$ cat config.mk
export PLATFORM = ihp-sg13g2
export DESIGN_NAME = enemy_action_gen_flat
export DESIGN_NICKNAME = d
export VERILOG_FILES = /design/src/rtl/enemy_action_gen_pkg.sv /design/src/rtl/enemy_action_gen_if.sv /design/src/rtl/enemy_action_gen_lfsr.sv /design/src/rtl/enemy_action_gen.sv /design/src/flat_wrapper.sv
export SDC_FILE = /design/constraint.sdc
export NUM_CORES = 1
export LEC_CHECK = 0
export BUFFER_PORTS_ARGS = -buffer_cell sg13g2_buf_2
export CORE_MARGIN = 22
export CORE_UTILIZATION = 55
export DETAILED_ROUTE_END_ITERATION = 16
export PLACE_DENSITY = 0.85
export SETUP_SLACK_MARGIN = 0.3
export SKIP_LAST_GASP = 1
export SLEW_MARGIN = 20
export SYNTH_ARGS = -nofsm -noshare
export SYNTH_HDL_FRONTEND = slang
export SYNTH_HIERARCHICAL = 1
export SYNTH_SLANG_ARGS = --single-unit
$ cat constraint.sdc
create_clock -name clk -period 3.5 [get_ports clk]
set_input_delay 0.35 -clock clk [delete_from_list [all_inputs] [get_ports clk]]
set_output_delay 0.35 -clock clk [all_outputs]
set_load 0.05 [all_outputs]
$ cat src/rtl/enemy_action_gen_pkg.sv
// Shared types and LFSR helpers for the enemy
// action generator.
package enemy_pkg;

  typedef enum logic [1:0] {
    IDLE,
    DRAW,
    CHECK,
    DONE
  } state_t;

  typedef enum logic [1:0] {
    MODE_LFSR   = 2'd0,
    MODE_LEGACY = 2'd1,
    MODE_MIXED  = 2'd2
  } mode_t;

  localparam logic [31:0] DEFAULT_SEED = 32'h0000_ACE1;

  // Tap mask, bit n-1 set for tap n.
  function automatic logic [31:0] lfsr_taps(
    input int width
  );
    logic [31:0] t;
    unique case (width)
      8:       t = 32'h0000_00B8;
      32:      t = 32'h8020_0003;
      default: t = 32'h0000_B400;
    endcase
    return t;
  endfunction

  // One Fibonacci shift-left step.
  function automatic logic [31:0] lfsr_next(
    input logic [31:0] q,
    input int          width
  );
    logic [31:0] msk;
    logic        fb;
    if (width >= 32) msk = '1;
    else msk = (32'd1 << width) - 32'd1;
    fb = ^(q & lfsr_taps(width));
    return ((q << 1) | {31'd0, fb}) & msk;
  endfunction

endpackage

$ cat src/rtl/enemy_action_gen_if.sv
// Request/result bundle between game state
// and the enemy action generator.
interface enemy_action_gen_if #(
  parameter int LFSR_W      = 16,
  parameter int DATA_W      = 8,
  parameter int NUM_ACTIONS = 3
);
  localparam int ACT_W =
    (NUM_ACTIONS > 2) ? $clog2(NUM_ACTIONS) : 1;

  logic                   trigger;
  logic [1:0]             mode;
  logic [DATA_W-1:0]      ammo;
  logic [DATA_W-1:0]      tm;
  logic [NUM_ACTIONS-1:0] action_mask;
  logic                   seed_load;
  logic [LFSR_W-1:0]      seed_in;
  logic                   busy;
  logic                   valid;
  logic [ACT_W-1:0]       action;
  logic                   fallback;

  modport master (
    output trigger, mode, ammo, tm,
    output action_mask, seed_load, seed_in,
    input  busy, valid, action, fallback
  );

  modport slave (
    input  trigger, mode, ammo, tm,
    input  action_mask, seed_load, seed_in,
    output busy, valid, action, fallback
  );

endinterface

$ cat src/rtl/enemy_action_gen_lfsr.sv
// Seedable Fibonacci LFSR; a zero load value
// is replaced by SEED so the state never locks.
module lfsr_core
  import enemy_pkg::*;
#(
  parameter int           W    = 16,
  parameter logic [W-1:0] SEED = W'(DEFAULT_SEED)
) (
  input  logic         clk,
  input  logic         reset,
  input  logic         step,
  input  logic         load,
  input  logic [W-1:0] load_val,
  output logic [W-1:0] q
);

  logic [W-1:0] q_q;
  logic [W-1:0] q_d;

  // Load wins over step; hold otherwise.
  always_comb begin
    q_d = q_q;
    if (load) begin
      q_d = (load_val == '0) ? SEED : load_val;
    end else if (step) begin
      q_d = W'(lfsr_next(32'(q_q), W));
    end
  end

  // State register.
  always_ff @(posedge clk) begin
    if (reset) q_q <= SEED;
    else       q_q <= q_d;
  end

  assign q = q_q;

endmodule

$ cat src/rtl/enemy_action_gen.sv
// Enemy action picker: LFSR / mixed draws with
// mask rejection, plus deterministic legacy mode.
module enemy_action_gen
  import enemy_pkg::*;
#(
  parameter int LFSR_W      = 16,
  parameter int DATA_W      = 8,
  parameter int NUM_ACTIONS = 3,
  parameter int MAX_TRIES   = 8,
  parameter logic [LFSR_W-1:0] SEED =
    LFSR_W'(DEFAULT_SEED)
) (
  input logic               clk,
  input logic               reset,
  enemy_action_gen_if.slave bus
);

  localparam int ACT_W =
    (NUM_ACTIONS > 2) ? $clog2(NUM_ACTIONS) : 1;
  localparam int CAND_W = ACT_W;
  localparam int MSK_W  = 1 << ACT_W;
  localparam int XW =
    (LFSR_W > DATA_W) ? LFSR_W : DATA_W;
  localparam int TRY_W = $clog2(MAX_TRIES + 1);

  state_t                 state_q, state_d;
  mode_t                  mode_q, mode_d;
  mode_t                  mode_in;
  logic [DATA_W-1:0]      ammo_q, ammo_d;
  logic [DATA_W-1:0]      tm_q, tm_d;
  logic [NUM_ACTIONS-1:0] mask_q, mask_d;
  logic [TRY_W-1:0]       tries_q, tries_d;
  logic [CAND_W-1:0]      cand_q, cand_d;
  logic [ACT_W-1:0]       action_q, action_d;
  logic                   fallback_q, fallback_d;

  logic              lfsr_step;
  logic              lfsr_load;
  logic [LFSR_W-1:0] lfsr_q;
  logic [LFSR_W-1:0] lfsr_nx;

  logic [XW-1:0]     mix;
  logic [DATA_W:0]   leg_sum;
  logic [DATA_W:0]   leg_mod;
  logic [CAND_W-1:0] draw_cand;
  logic [MSK_W-1:0]  mask_ext;
  logic              cand_ok;
  logic [ACT_W-1:0]  low_idx;

  lfsr_core #(
    .W    (LFSR_W),
    .SEED (SEED)
  ) u_lfsr (
    .clk      (clk),
    .reset    (reset),
    .step     (lfsr_step),
    .load     (lfsr_load),
    .load_val (bus.seed_in),
    .q        (lfsr_q)
  );

  // Reserved mode code folds onto plain LFSR.
  always_comb begin
    mode_in = MODE_LFSR;
    unique case (1'b1)
      (bus.mode == 2'd1): mode_in = MODE_LEGACY;
      (bus.mode == 2'd2): mode_in = MODE_MIXED;
      default:            mode_in = MODE_LFSR;
    endcase
  end

  // Candidate from the post-step LFSR value
  // or the legacy arithmetic.
  always_comb begin
    lfsr_nx =
      LFSR_W'(lfsr_next(32'(lfsr_q), LFSR_W));
    mix = XW'(lfsr_nx) ^ XW'(ammo_q)
        ^ XW'(tm_q);
    leg_sum = {1'b0, ammo_q >> 1}
            + {1'b0, tm_q / DATA_W'(3)};
    leg_mod = leg_sum % (DATA_W+1)'(NUM_ACTIONS);
    unique case (1'b1)
      (mode_q == MODE_LEGACY):
        draw_cand = CAND_W'(leg_mod);
      (mode_q == MODE_MIXED):
        draw_cand = mix[CAND_W-1:0];
      default:
        draw_cand = lfsr_nx[CAND_W-1:0];
    endcase
  end

  // Range and mask check; out-of-range indices
  // see the zero padding of mask_ext.
  always_comb begin
    mask_ext = MSK_W'(mask_q);
    cand_ok  =
      ({1'b0, cand_q} < (CAND_W+1)'(NUM_ACTIONS))
      && mask_ext[cand_q];
  end

  // Lowest set mask bit, 0 when mask is empty.
  always_comb begin
    low_idx = '0;
    for (int i = NUM_ACTIONS - 1; i >= 0; i--) begin
      if (mask_q[i]) low_idx = ACT_W'(i);
    end
  end

  // Next state and datapath updates.
  always_comb begin
    state_d    = state_q;
    mode_d     = mode_q;
    ammo_d     = ammo_q;
    tm_d       = tm_q;
    mask_d     = mask_q;
    tries_d    = tries_q;
    cand_d     = cand_q;
    action_d   = action_q;
    fallback_d = fallback_q;
    lfsr_step  = 1'b0;
    lfsr_load  = 1'b0;
    unique case (state_q)
      IDLE: begin
        if (bus.seed_load) begin
          lfsr_load = 1'b1;
        end else if (bus.trigger) begin
          mode_d  = mode_in;
          ammo_d  = bus.ammo;
          tm_d    = bus.tm;
          mask_d  = bus.action_mask;
          tries_d = '0;
          state_d = DRAW;
        end
      end
      DRAW: begin
        lfsr_step = (mode_q != MODE_LEGACY);
        cand_d    = draw_cand;
        tries_d   = tries_q + TRY_W'(1);
        state_d   = CHECK;
      end
      CHECK: begin
        if (cand_ok) begin
          action_d   = cand_q;
          fallback_d = 1'b0;
          state_d    = DONE;
        end else if (
          tries_q < TRY_W'(MAX_TRIES)
          && mode_q != MODE_LEGACY
        ) begin
          state_d = DRAW;
        end else begin
          action_d   = low_idx;
          fallback_d = 1'b1;
          state_d    = DONE;
        end
      end
      DONE: begin
        state_d = IDLE;
      end
      default: begin
        state_d = IDLE;
      end
    endcase
  end

  // Registers with synchronous reset.
  always_ff @(posedge clk) begin
    if (reset) begin
      state_q    <= IDLE;
      mode_q     <= MODE_LFSR;
      ammo_q     <= '0;
      tm_q       <= '0;
      mask_q     <= '0;
      tries_q    <= '0;
      cand_q     <= '0;
      action_q   <= '0;
      fallback_q <= 1'b0;
    end else begin
      state_q    <= state_d;
      mode_q     <= mode_d;
      ammo_q     <= ammo_d;
      tm_q       <= tm_d;
      mask_q     <= mask_d;
      tries_q    <= tries_d;
      cand_q     <= cand_d;
      action_q   <= action_d;
      fallback_q <= fallback_d;
    end
  end

  assign bus.busy     = (state_q != IDLE);
  assign bus.valid    = (state_q == DONE);
  assign bus.action   = action_q;
  assign bus.fallback = fallback_q;

endmodule

$ cat src/flat_wrapper.sv
// flat-port wrapper written by rule: the top's interface ports become plain ports
module enemy_action_gen_flat import enemy_pkg::*;
#(
  parameter int LFSR_W      = 16,
  parameter int DATA_W      = 8,
  parameter int NUM_ACTIONS = 3,
  parameter int MAX_TRIES   = 8,
  parameter logic [LFSR_W-1:0] SEED =
    LFSR_W'(DEFAULT_SEED)
)
  (clk, reset, bus_trigger, bus_mode, bus_ammo, bus_tm, bus_action_mask, bus_seed_load, bus_seed_in, bus_busy, bus_valid, bus_action, bus_fallback);
  enemy_action_gen_if #(.LFSR_W(LFSR_W), .DATA_W(DATA_W), .NUM_ACTIONS(NUM_ACTIONS)) bus_i ();
  input logic clk;
  input logic reset;
  input wire logic [$bits(bus_i.trigger)-1:0] bus_trigger;
  input wire logic [$bits(bus_i.mode)-1:0] bus_mode;
  input wire logic [$bits(bus_i.ammo)-1:0] bus_ammo;
  input wire logic [$bits(bus_i.tm)-1:0] bus_tm;
  input wire logic [$bits(bus_i.action_mask)-1:0] bus_action_mask;
  input wire logic [$bits(bus_i.seed_load)-1:0] bus_seed_load;
  input wire logic [$bits(bus_i.seed_in)-1:0] bus_seed_in;
  output wire logic [$bits(bus_i.busy)-1:0] bus_busy;
  output wire logic [$bits(bus_i.valid)-1:0] bus_valid;
  output wire logic [$bits(bus_i.action)-1:0] bus_action;
  output wire logic [$bits(bus_i.fallback)-1:0] bus_fallback;
  assign bus_i.trigger = bus_trigger;
  assign bus_i.mode = bus_mode;
  assign bus_i.ammo = bus_ammo;
  assign bus_i.tm = bus_tm;
  assign bus_i.action_mask = bus_action_mask;
  assign bus_i.seed_load = bus_seed_load;
  assign bus_i.seed_in = bus_seed_in;
  assign bus_busy = bus_i.busy;
  assign bus_valid = bus_i.valid;
  assign bus_action = bus_i.action;
  assign bus_fallback = bus_i.fallback;
  enemy_action_gen #(.LFSR_W(LFSR_W), .DATA_W(DATA_W), .NUM_ACTIONS(NUM_ACTIONS), .MAX_TRIES(MAX_TRIES), .SEED(SEED)) u_core (.clk(clk), .reset(reset), .bus(bus_i));
endmodule
==> summary.md, run 1 <==
| Metric | Value |
|---|---|
| Via density | 6.218 |
| Placed inst area | 8312 µm² |
| Synth Area per Inst | 12.80 µm² |
| FMAX | 343.2 MHz |
| Nets | 740 |
| Worst rel slew slack | 81.73% |
| # clock sinks | 48 |
| IO Port Bufs | 45 |
| Gpl congestion | 0.5578 |
| Clock transition at path regs | 0.05 ns |
| Most common cell after layout, fill and taps aside | a21oi_1 |
| Pre-CTS setup slack | 0.6852 ns |
| Number of global-route vias before repair | 4,240 |
| Setup CP Type | register to register |
| Setup TNS | 0 ns |
| Flop pwr share | 61.4% |
| Sequential fraction of the synthesis area | 30.17% |
| Ant diodes | 0 |
| Drt drc | 0 |
| Later-pin clock latency in the skew report | 0.23 ns |
| Post-CTS setup buffers | 0 |
| IO Pins | 46 |
| DRT iter0 DRCs | 320 |
| VDD IR max | 2.799 mV |
| Routed WL per cell | 21.54 µm |
| Psw | 0.0003043 W |
| Hold-fix buffers, CTS | 0 |
| Core area | 13,890 µm² |
| Clk root buf | buf_4 |
| Commonest cells after routing, fill and taps aside | 82 x a21oi_1, 72 x nand2_1, 62 x nor2_1, 48 x dfrbpq_1, 48 x tiehi |
| CP max stage cell | a221oi_1 |
| Synth cell types | 38 |
| Mapped Area | 7795 µm² |
| Rows | 31 |
| Yosys reg bits | 48 |
| Peak per-stage delay on the critical path | 0.35 ns |
| Grt ovf | 0 |
| Finish-stage setup viols | 0 |
| P&R area growth vs syn | 8.310% |
| Cell area after layout | 8442 µm² |
| Num CTS Buffers | 9 |
| Slew @ Worst Pin | 0.4582 ns |
| Post-layout util | 60.77% |
| Startpoint class of the critical path | register |
| Internal Power | 0.0009883 W |
| Htree depth | 3 |
| Largest net degree at the start of global routing | 9 |
| Unrepaired setup endpoints after global routing | no |
| Number of gates resized after cts | 0 |
| Setup slack after layout | 0.5865 ns |
| Status | complete, no violations |
| Tapcells | 0 |
| Comb power frac | 22.3% |
| Final ANT Viol Nets | 0 |
| Hold WC Path Type | input port to register |
| Leakage Power | 375.7 nW |
| Final Cycle Share | 83.24% |
| Synth warn | 5 |
| Post-DP HPWL | 12,410 µm |
| Max Buffers Root-to-Sink | 2 |
| Pwr dens | 153.2 nW/µm² |
| Clock power share | 16.3% |
| DRT Pass-1 Iters | 4 |
| Max-fanout violation count | 0 |
| Starting Density | 56.11% |
| # fillers | 760 |
| Crit Path Max Fanout | 8 |
| Crit path buffers/inverters | 2 |
| Final WL | 15,010 µm |
| Routed vias | 4,334 |
| Fin Clk Skew | 0.005907 ns |
| Post-route minimum period | 2.914 ns |
| Arrival time worst endpoint | 3.02 ns |
| CTS tree | done |
| Slew Viols, Final | 0 |
| Cell family with most CP delay | compound AO/OA/AOI/OAI gates |
| Final hold vios | 0 |
| First-pass GRT wire length | 24,560 µm |
| GRT Total Usage | 7.761% |
| Share of cells above drive strength 1 | 10.19% |
| Req. time, crit path | 3.61 ns |
| Max cap viols | 0 |
| Chip height | 163.0 µm |
| Worst setup EP type | register |
| Die extent in x | 163.0 µm |
| Initial antenna violation count | 0 |
| Die footprint | 26,580 µm² |
| Switching Fraction | 23.54% |
| Syn Inst Count | 609 |
| Crit path cell chain | buf_1, inv_1, nand4_1, o21ai_1, and2_1, or4_1, nor3_1, a21o_1, a21o_1, mux2_1, nand4_1, o21ai_1, a221oi_1, and4_1, a221oi_1, a21oi_1 |
[area by class of cell]
cell class / instances / area, µm² / share of cell area (%)
tie: 48 / 348.4 / 4.126
inverter: 24 / 132.5 / 1.569
multi-input combinational: 486 / 4803 / 56.89
timing repair buffer: 82 / 676.8 / 8.016
clock buffer: 9 / 130.6 / 1.547
sequential: 48 / 2351 / 27.85
[cells in the mapped netlist]
cell / n / share of area, %
a21o_1: 10 / 1.6
a21oi_1: 82 / 9.5
a21oi_2: 2 / 0.37
a221oi_1: 11 / 2.0
a22oi_1: 19 / 2.6
and2_1: 18 / 2.1
and3_1: 5 / 0.81
and4_1: 2 / 0.37
buf_1: 26 / 2.4
buf_2: 12 / 1.4
buf_4: 7 / 1.3
buf_8: 4 / 1.2
dfrbpq_1: 48 / 30
inv_1: 23 / 1.6
inv_2: 1 / 0.093
mux2_1: 19 / 4.4
nand2_1: 72 / 6.7
nand2_2: 1 / 0.14
nand2b_1: 23 / 2.7
nand2b_2: 2 / 0.37
nand3_1: 14 / 1.6
nand3b_1: 9 / 1.5
nand4_1: 6 / 0.84
nor2_1: 62 / 5.8
nor2_2: 1 / 0.14
nor2b_1: 19 / 2.2
nor2b_2: 2 / 0.33
nor3_1: 22 / 2.6
nor4_1: 1 / 0.14
nor4_2: 7 / 2.0
o21ai_1: 47 / 5.5
or2_1: 3 / 0.35
or2_2: 1 / 0.14
or3_1: 3 / 0.49
or4_1: 4 / 0.74
tiehi: 2 / 0.19
xnor2_1: 13 / 2.4
xor2_1: 6 / 1.1
[state kept, by name, indices dropped and copies added, names as in the netlist]
register,flops
u_core/bus.fallback,1
u_core/state_q,2
u_core/u_lfsr/q,16
u_core/bus.action,2
u_core/tm_q,8
u_core/cand_q,2
u_core/tries_q,4
u_core/mask_q,3
u_core/ammo_q,8
u_core/mode_q,2
[kinds of logic (layout without fill, tap and decap cells)]
logic type	after synthesis	count (layout)	share of synthesized area, %
simple gates	277	277	31.94
mux	19	19	4.423
compound gates	171	171	21.71
other cells	2	48	0.1862
buf+inv	73	115	8.031
xor+xnor	19	19	3.539
flops	48	48	30.17
[per-layer routing]
metal / global-route usage [%] / wire [µm]
Metal3: 10.61 / 5884
Metal4: 0.08663 / 657
Metal2: 21.73 / 8471
Metal5: 0 / 0
[final timing paths]
kind,startpoint,end,slack (ns),cells after the start
worst max-delay path,u_core/tm_q[4],u_core/cand_q[0],0.59,16
worst max register to register,u_core/tm_q[4],u_core/cand_q[0],0.59,16
worst min-delay path,reset,u_core/u_lfsr/q[14],0.28,2
worst min register to register,u_core/bus.action[1],u_core/bus.action[1],0.31,2
[power groups by stage]
stage	Sequential, W	Combinational (W)	Clock [W]
final	0.000794	0.000289	0.000210
after floorplan	0.000792	0.000234	0
after global routing	0.000796	0.000320	0.000229
after detailed placement	0.000803	0.000282	0
after CTS	0.000794	0.000284	0.000214
after global placement	0.000802	0.000270	0
[metrics by stage]
| stage | instances | hold WS [ns] | total power, W |
|---|---|---|---|
| after global placement | 688 | 0.2885 | 0.001072 |
| after CTS | 697 | 0.2709 | 0.001292 |
| after detailed placement | 688 | 0.3022 | 0.001085 |
| after floorplan | 655 | 0.2855 | 0.001025 |
| final | 697 | 0.2831 | 0.001293 |
| after global routing | 697 | 0.2608 | 0.001345 |
No activity file was read; power rests on OpenSTA's default activity.
==> inputs of run 2 (changes only) <==
PLACE_DENSITY = 0.88   (was 0.85)
clock period = 2.6 ns   (was 3.5 ns; I/O delays follow)
==> summary.md, run 2 (same netlist as run 1, synthesis figures left out) <==
| Metric | Value |
|---|---|
| Slew @ Worst Pin | 0.4067 ns |
| Post-route minimum period | 2.620 ns |
| Routed vias | 4,670 |
| Final ANT Viol Nets | 0 |
| Starting Density | 56.11% |
| Share of cells above drive strength 1 | 14.67% |
| Max cap viols | 0 |
| Final WL | 16,570 µm |
| Flop pwr share | 60.4% |
| Num CTS Buffers | 9 |
| Ant diodes | 0 |
| Wire length on Metal2 | 8633 µm |
| GRT Total Usage | 8.270% |
| Clock power share | 16.3% |
| Clk root buf | buf_4 |
| WHS Path Cells | 3 |
| Leakage Power | 361.4 nW |
| Routed WL per cell | 22.51 µm |
| Crit Path Max Fanout | 7 |
| Hold WC Path Type | input port to register |
| First-pass GRT wire length | 26,140 µm |
| Failing checks | negative setup slack |
| Unrepaired setup endpoints after global routing | yes |
| Peak per-stage delay on the critical path | 0.24 ns |
| Chip height | 163.0 µm |
| Highest Signal Layer | Metal5 |
| Cell family with most CP delay | simple AND/OR/NAND/NOR gates |
| Most common cell after layout, fill and taps aside | a21oi_1 |
| Hold-fix buffers, CTS | 0 |
| Wire length on Metal3 | 6521 µm |
| Comb power frac | 23.3% |
| Die extent in x | 163.0 µm |
| DRT Pass-1 Iters | 5 |
| Startpoint class of the critical path | register |
| Clock transition at path regs | 0.06 ns |
| CP max stage cell | dfrbpq_2 |
| Final hold vios | 0 |
| Tapcells | 0 |
| Psw | 0.0004281 W |
| Rows | 31 |
| Setup slack after layout | -0.01972 ns |
| Gpl congestion | 0.5223 |
| Finish-stage setup viols | 1 |
| Inst Count DP | 695 |
| Internal Power | 0.001347 W |
| VDD IR max | 2.822 mV |
| Metal4 routed WL | 1370 µm |
| Core area | 13,890 µm² |
| Critical path depth in cells | 18 |
| Req. time, crit path | 2.70 ns |
| Max Buffers Root-to-Sink | 2 |
| Arrival time worst endpoint | 2.72 ns |
| CTS tree | done |
| Pwr dens | 199.9 nW/µm² |
| Depth of the worst register-to-register path | 18 |
| IO Pins | 46 |
| Fin Clk Skew | 0.01283 ns |
| Drt drc | 0 |
| Later-pin clock latency in the skew report | 0.23 ns |
| Crit path buffers/inverters | 3 |
| FMAX | 381.7 MHz |
| Switching Fraction | 24.11% |
| Flip-flop count of the largest register after layout | 16 |
| Cell Count, Final, Fillers Out | 736 |
| # clock sinks | 48 |
| Worst rel slew slack | 83.78% |
| Number of global-route vias before repair | 4,334 |
| Setup CP Type | register to register |
| P&R area growth vs syn | 13.94% |
| Nets | 779 |
| Pre-CTS setup slack | -0.01278 ns |
| IO Port Bufs | 45 |
| Die footprint | 26,580 µm² |
| DRT iter0 DRCs | 362 |
| Commonest cells after routing, fill and taps aside | 77 x a21oi_1, 70 x nand2_1, 63 x buf_1, 61 x nor2_1, 53 x buf_2 |
| Via density | 6.345 |
| Reg2reg setup slack | -0.02 ns |
| Htree depth | 3 |
| Crit path cell chain | buf_8, nand3b_1, buf_1, nor2_1, nor3_2, a21oi_2, nor4_2, or4_1, a21oi_2, buf_1, nor3_1, a221oi_1, mux2_1, nand3_1, and3_2, and4_1, a221oi_1, a21oi_1 |
| Largest net degree at the start of global routing | 9 |
| Final Cycle Share | 100.8% |
| Slew Viols, Final | 0 |
| Worst setup EP type | register |
| Post-DP HPWL | 12,600 µm |
| Initial antenna violation count | 0 |
| Grt ovf | 0 |
| Max-fanout violation count | 0 |
| Status | finished with violations |
==> run 2: tightest hold or removal path: stages <==
cell and delay [ns]:
buf_2 0.06, nand2_1 0.03, a21oi_1 0.05
==> run 2: repair_timing <==
item	CTS	global route
setup buffers	18	14
resized for setup	25	5
pin swaps	23	24
endpoints found under the setup margin	2	2
==> run 2: final cells by class <==
class / instances / area (µm²)
Tie cell: 48 / 348.4
Timing Repair Buffer: 121 / 1029
Inverter: 24 / 136.1
Sequential cell: 48 / 2361
Clock buffer: 9 / 130.6
Fill cell: 704 / 5011
Multi-Input combinational cell: 486 / 4877
==> run 2: power by group through the flow <==
| stage | logic (W) | registers [W] | clock network, W |
|---|---|---|---|
| floorplan | 0.000316 | 0.00107 | 0 |
| global placement | 0.000368 | 0.00108 | 0 |
| detailed placement | 0.000382 | 0.00108 | 0 |
| CTS | 0.000397 | 0.00107 | 0.000297 |
| global route | 0.000453 | 0.00108 | 0.000325 |
| finish | 0.000413 | 0.00107 | 0.000290 |
==> run 2: routing by layer <==
layer   track usage (%)  vias to the layer above
Metal5                0                        -
Metal3            11.53                      281
Metal4           0.5198                        6
Metal2            22.44                     2040
Metal1                -                     2343
==> run 2: metrics by stage <==
stage / instance area [µm²] / total power [W] / TNS (ns) / hold slack [ns] / utilization [%]
5_1_grt: 8881 / 0.001854 / -0.3356 / 0.1704 / 63.93
3_3_place_gp: 8395 / 0.001448 / 0 / 0.2844 / 60.43
4_1_cts: 8747 / 0.001766 / 0 / 0.1807 / 62.96
6_report: 8881 / 0.001776 / -0.01972 / 0.1927 / 63.93
3_5_place_dp: 8395 / 0.001465 / -0.01278 / 0.2910 / 60.43
2_1_floorplan: 8152 / 0.001381 / 0 / 0.2855 / -
==> run 2: worst paths after layout <==
| path | from | end |
|---|---|---|
| setup / recovery | u_core/tm_q[4] | u_core/cand_q[0] |
| hold / removal | bus_tm[6] | u_core/tm_q[6] |
| setup reg to reg | u_core/tm_q[4] | u_core/cand_q[0] |
| hold reg to reg | u_core/bus.action[1] | u_core/bus.action[1] |
==> inputs of run 3 (changes only) <==
CORE_MARGIN = 20   (was 22)
PLACE_DENSITY = 0.75   (was 0.88)
==> summary.md, run 3 (same netlist as run 1, synthesis figures left out) <==
| Metric | Value |
|---|---|
| Final WL | 15,770 µm |
| Tapcells | 0 |
| Setup slack after layout | 0.03563 ns |
| Finish-stage setup viols | 0 |
| Startpoint class of the critical path | register |
| Clk root buf | buf_4 |
| Via density | 6.229 |
| Starting Density | 57.98% |
| Final hold vios | 0 |
| # fillers | 739 |
| Max-fanout violation count | 0 |
| Clock power share | 16.2% |
| Slew @ Worst Pin | 0.5012 ns |
| VDD IR max | 3.757 mV |
| FMAX | 390.0 MHz |
| GRT Total Usage | 8.326% |
| Wire length on Metal2 | 8865 µm |
| Drt drc | 0 |
| Final Cycle Share | 98.63% |
| Hold-fix buffers, CTS | 0 |
| P&R area growth vs syn | 12.71% |
| Post-layout util | 65.34% |
| DRT iter0 DRCs | 378 |
| Htree depth | 3 |
| Arrival time worst endpoint | 2.67 ns |
| Worst setup EP type | register |
| Chip height | 159.0 µm |
| Comb power frac | 23.2% |
| Switching Fraction | 23.75% |
| CTS tree | done |
| Most common cell after layout, fill and taps aside | a21oi_1 |
| Rows | 30 |
| Gpl congestion | 0.5328 |
| Final ANT Viol Nets | 0 |
| # clock sinks | 48 |
| Fin Clk Skew | 0.004454 ns |
| Routed WL per cell | 21.51 µm |
| Pwr dens | 200.7 nW/µm² |
| Req. time, crit path | 2.71 ns |
| Grt ovf | 0 |
| Internal Power | 0.001344 W |
| Nets | 776 |
| Num CTS Buffers | 9 |
| Later-pin clock latency in the skew report | 0.23 ns |
| Worst rel slew slack | 80.01% |
| Tot Pwr | 0.001763 W |
| Die extent in x | 159.0 µm |
| Share of cells above drive strength 1 | 13.37% |
| Setup CP Type | register to register |
| Placed inst area | 8402 µm² |
| Crit Path Max Fanout | 6 |
| Slew Viols, Final | 0 |
| Psw | 0.0004189 W |
| Clock transition at path regs | 0.05 ns |
| Flip-flop count of the largest register after layout | 16 |
| Status | complete, no violations |
| Routed vias | 4,566 |
| Hold WS | 0.1967 ns |
| Wire length on Metal3 | 6175 µm |
| DRT Pass-1 Iters | 5 |
| Die footprint | 25,300 µm² |
| Flop pwr share | 60.6% |
| Commonest cells after routing, fill and taps aside | 79 x a21oi_1, 71 x nand2_1, 64 x buf_1, 61 x nor2_1, 54 x buf_2 |
| Metal4 routed WL | 725 µm |
| Max cap viols | 0 |
| Post-route minimum period | 2.564 ns |
| Ant diodes | 0 |
| Cell area after layout | 8785 µm² |
| IO Pins | 46 |
| Pre-CTS setup slack | -0.001771 ns |
| Largest net degree at the start of global routing | 9 |
| Max Buffers Root-to-Sink | 2 |
| Core area | 13,440 µm² |
| Initial antenna violation count | 0 |
| Leakage Power | 323.4 nW |
| Number of global-route vias before repair | 4,347 |
| Hold WC Path Type | input port to register |
| Post-DP HPWL | 12,400 µm |
| Unrepaired setup endpoints after global routing | yes |
| First-pass GRT wire length | 25,630 µm |
| IO Port Bufs | 45 |
## run 3: what timing repair did
item | CTS | global route
pin swaps | 20 | 12
gates resized for setup | 11 | 4
setup buffers | 20 | 8
endpoints found under the setup margin | 2 | 2
## run 3: path summary, 6_finish.rpt
kind | slack (ns) | startpoint | endpoint | cells past startpoint
setup reg to reg | 0.04 | u_core/tm_q[4] | u_core/cand_q[0] | 19
hold / removal | 0.20 | bus_action_mask[1] | u_core/mask_q[1] | 3
hold reg to reg | 0.30 | u_core/bus.action[1] | u_core/bus.action[1] | 2
setup / recovery | 0.04 | u_core/tm_q[4] | u_core/cand_q[0] | 19
## run 3: layout make-up
class                           count  area, µm²  area share [%]
Clock buffer                        9      130.6           1.487
Inverter                           24      134.3           1.528
Multi-Input combinational cell    486       4859           55.31
Sequential cell                    48       2359           26.85
Tie cell                           48      348.4           3.965
Timing Repair Buffer              118      954.4           10.86
## run 3: worst max-delay path, stage by stage, from the launching register on
cell	delay (ns)
dfrbpq_2	0.21
nand2b_2	0.12
buf_1	0.07
buf_2	0.07
buf_1	0.07
buf_1	0.07
nand3_1	0.05
a221oi_1	0.08
or4_1	0.28
or3_1	0.18
and2_2	0.09
a21o_1	0.11
nand3b_1	0.14
nor2_2	0.09
mux2_1	0.18
a221oi_1	0.17
buf_2	0.14
and4_1	0.14
a221oi_1	0.08
a21oi_1	0.08
## run 3: power groups by stage
stage	combinational [W]	sequential (W)	clock, W
6_report	0.000409	0.00107	0.000286
5_1_grt	0.000451	0.00107	0.000322
4_1_cts	0.000395	0.00107	0.000296
2_1_floorplan	0.000316	0.00107	0
3_3_place_gp	0.000370	0.00108	0
3_5_place_dp	0.000384	0.00108	0
## run 3: per-stage QoR
| stage | instances | setup TNS, ns |
|---|---|---|
| after floorplan | 655 | 0 |
| after global placement | 696 | 0 |
| after detailed placement | 696 | -0.001771 |
| after CTS | 725 | 0 |
| after global routing | 733 | -0.2935 |
| final | 733 | 0 |
## run 3: layer usage
layer	GRT usage, %	part of all wire (%)	vias to the layer above
Metal1	-	-	2334
Metal5	0	0	-
Metal4	0	4.6	2
Metal2	23.05	56	2065
Metal3	11.65	39	165
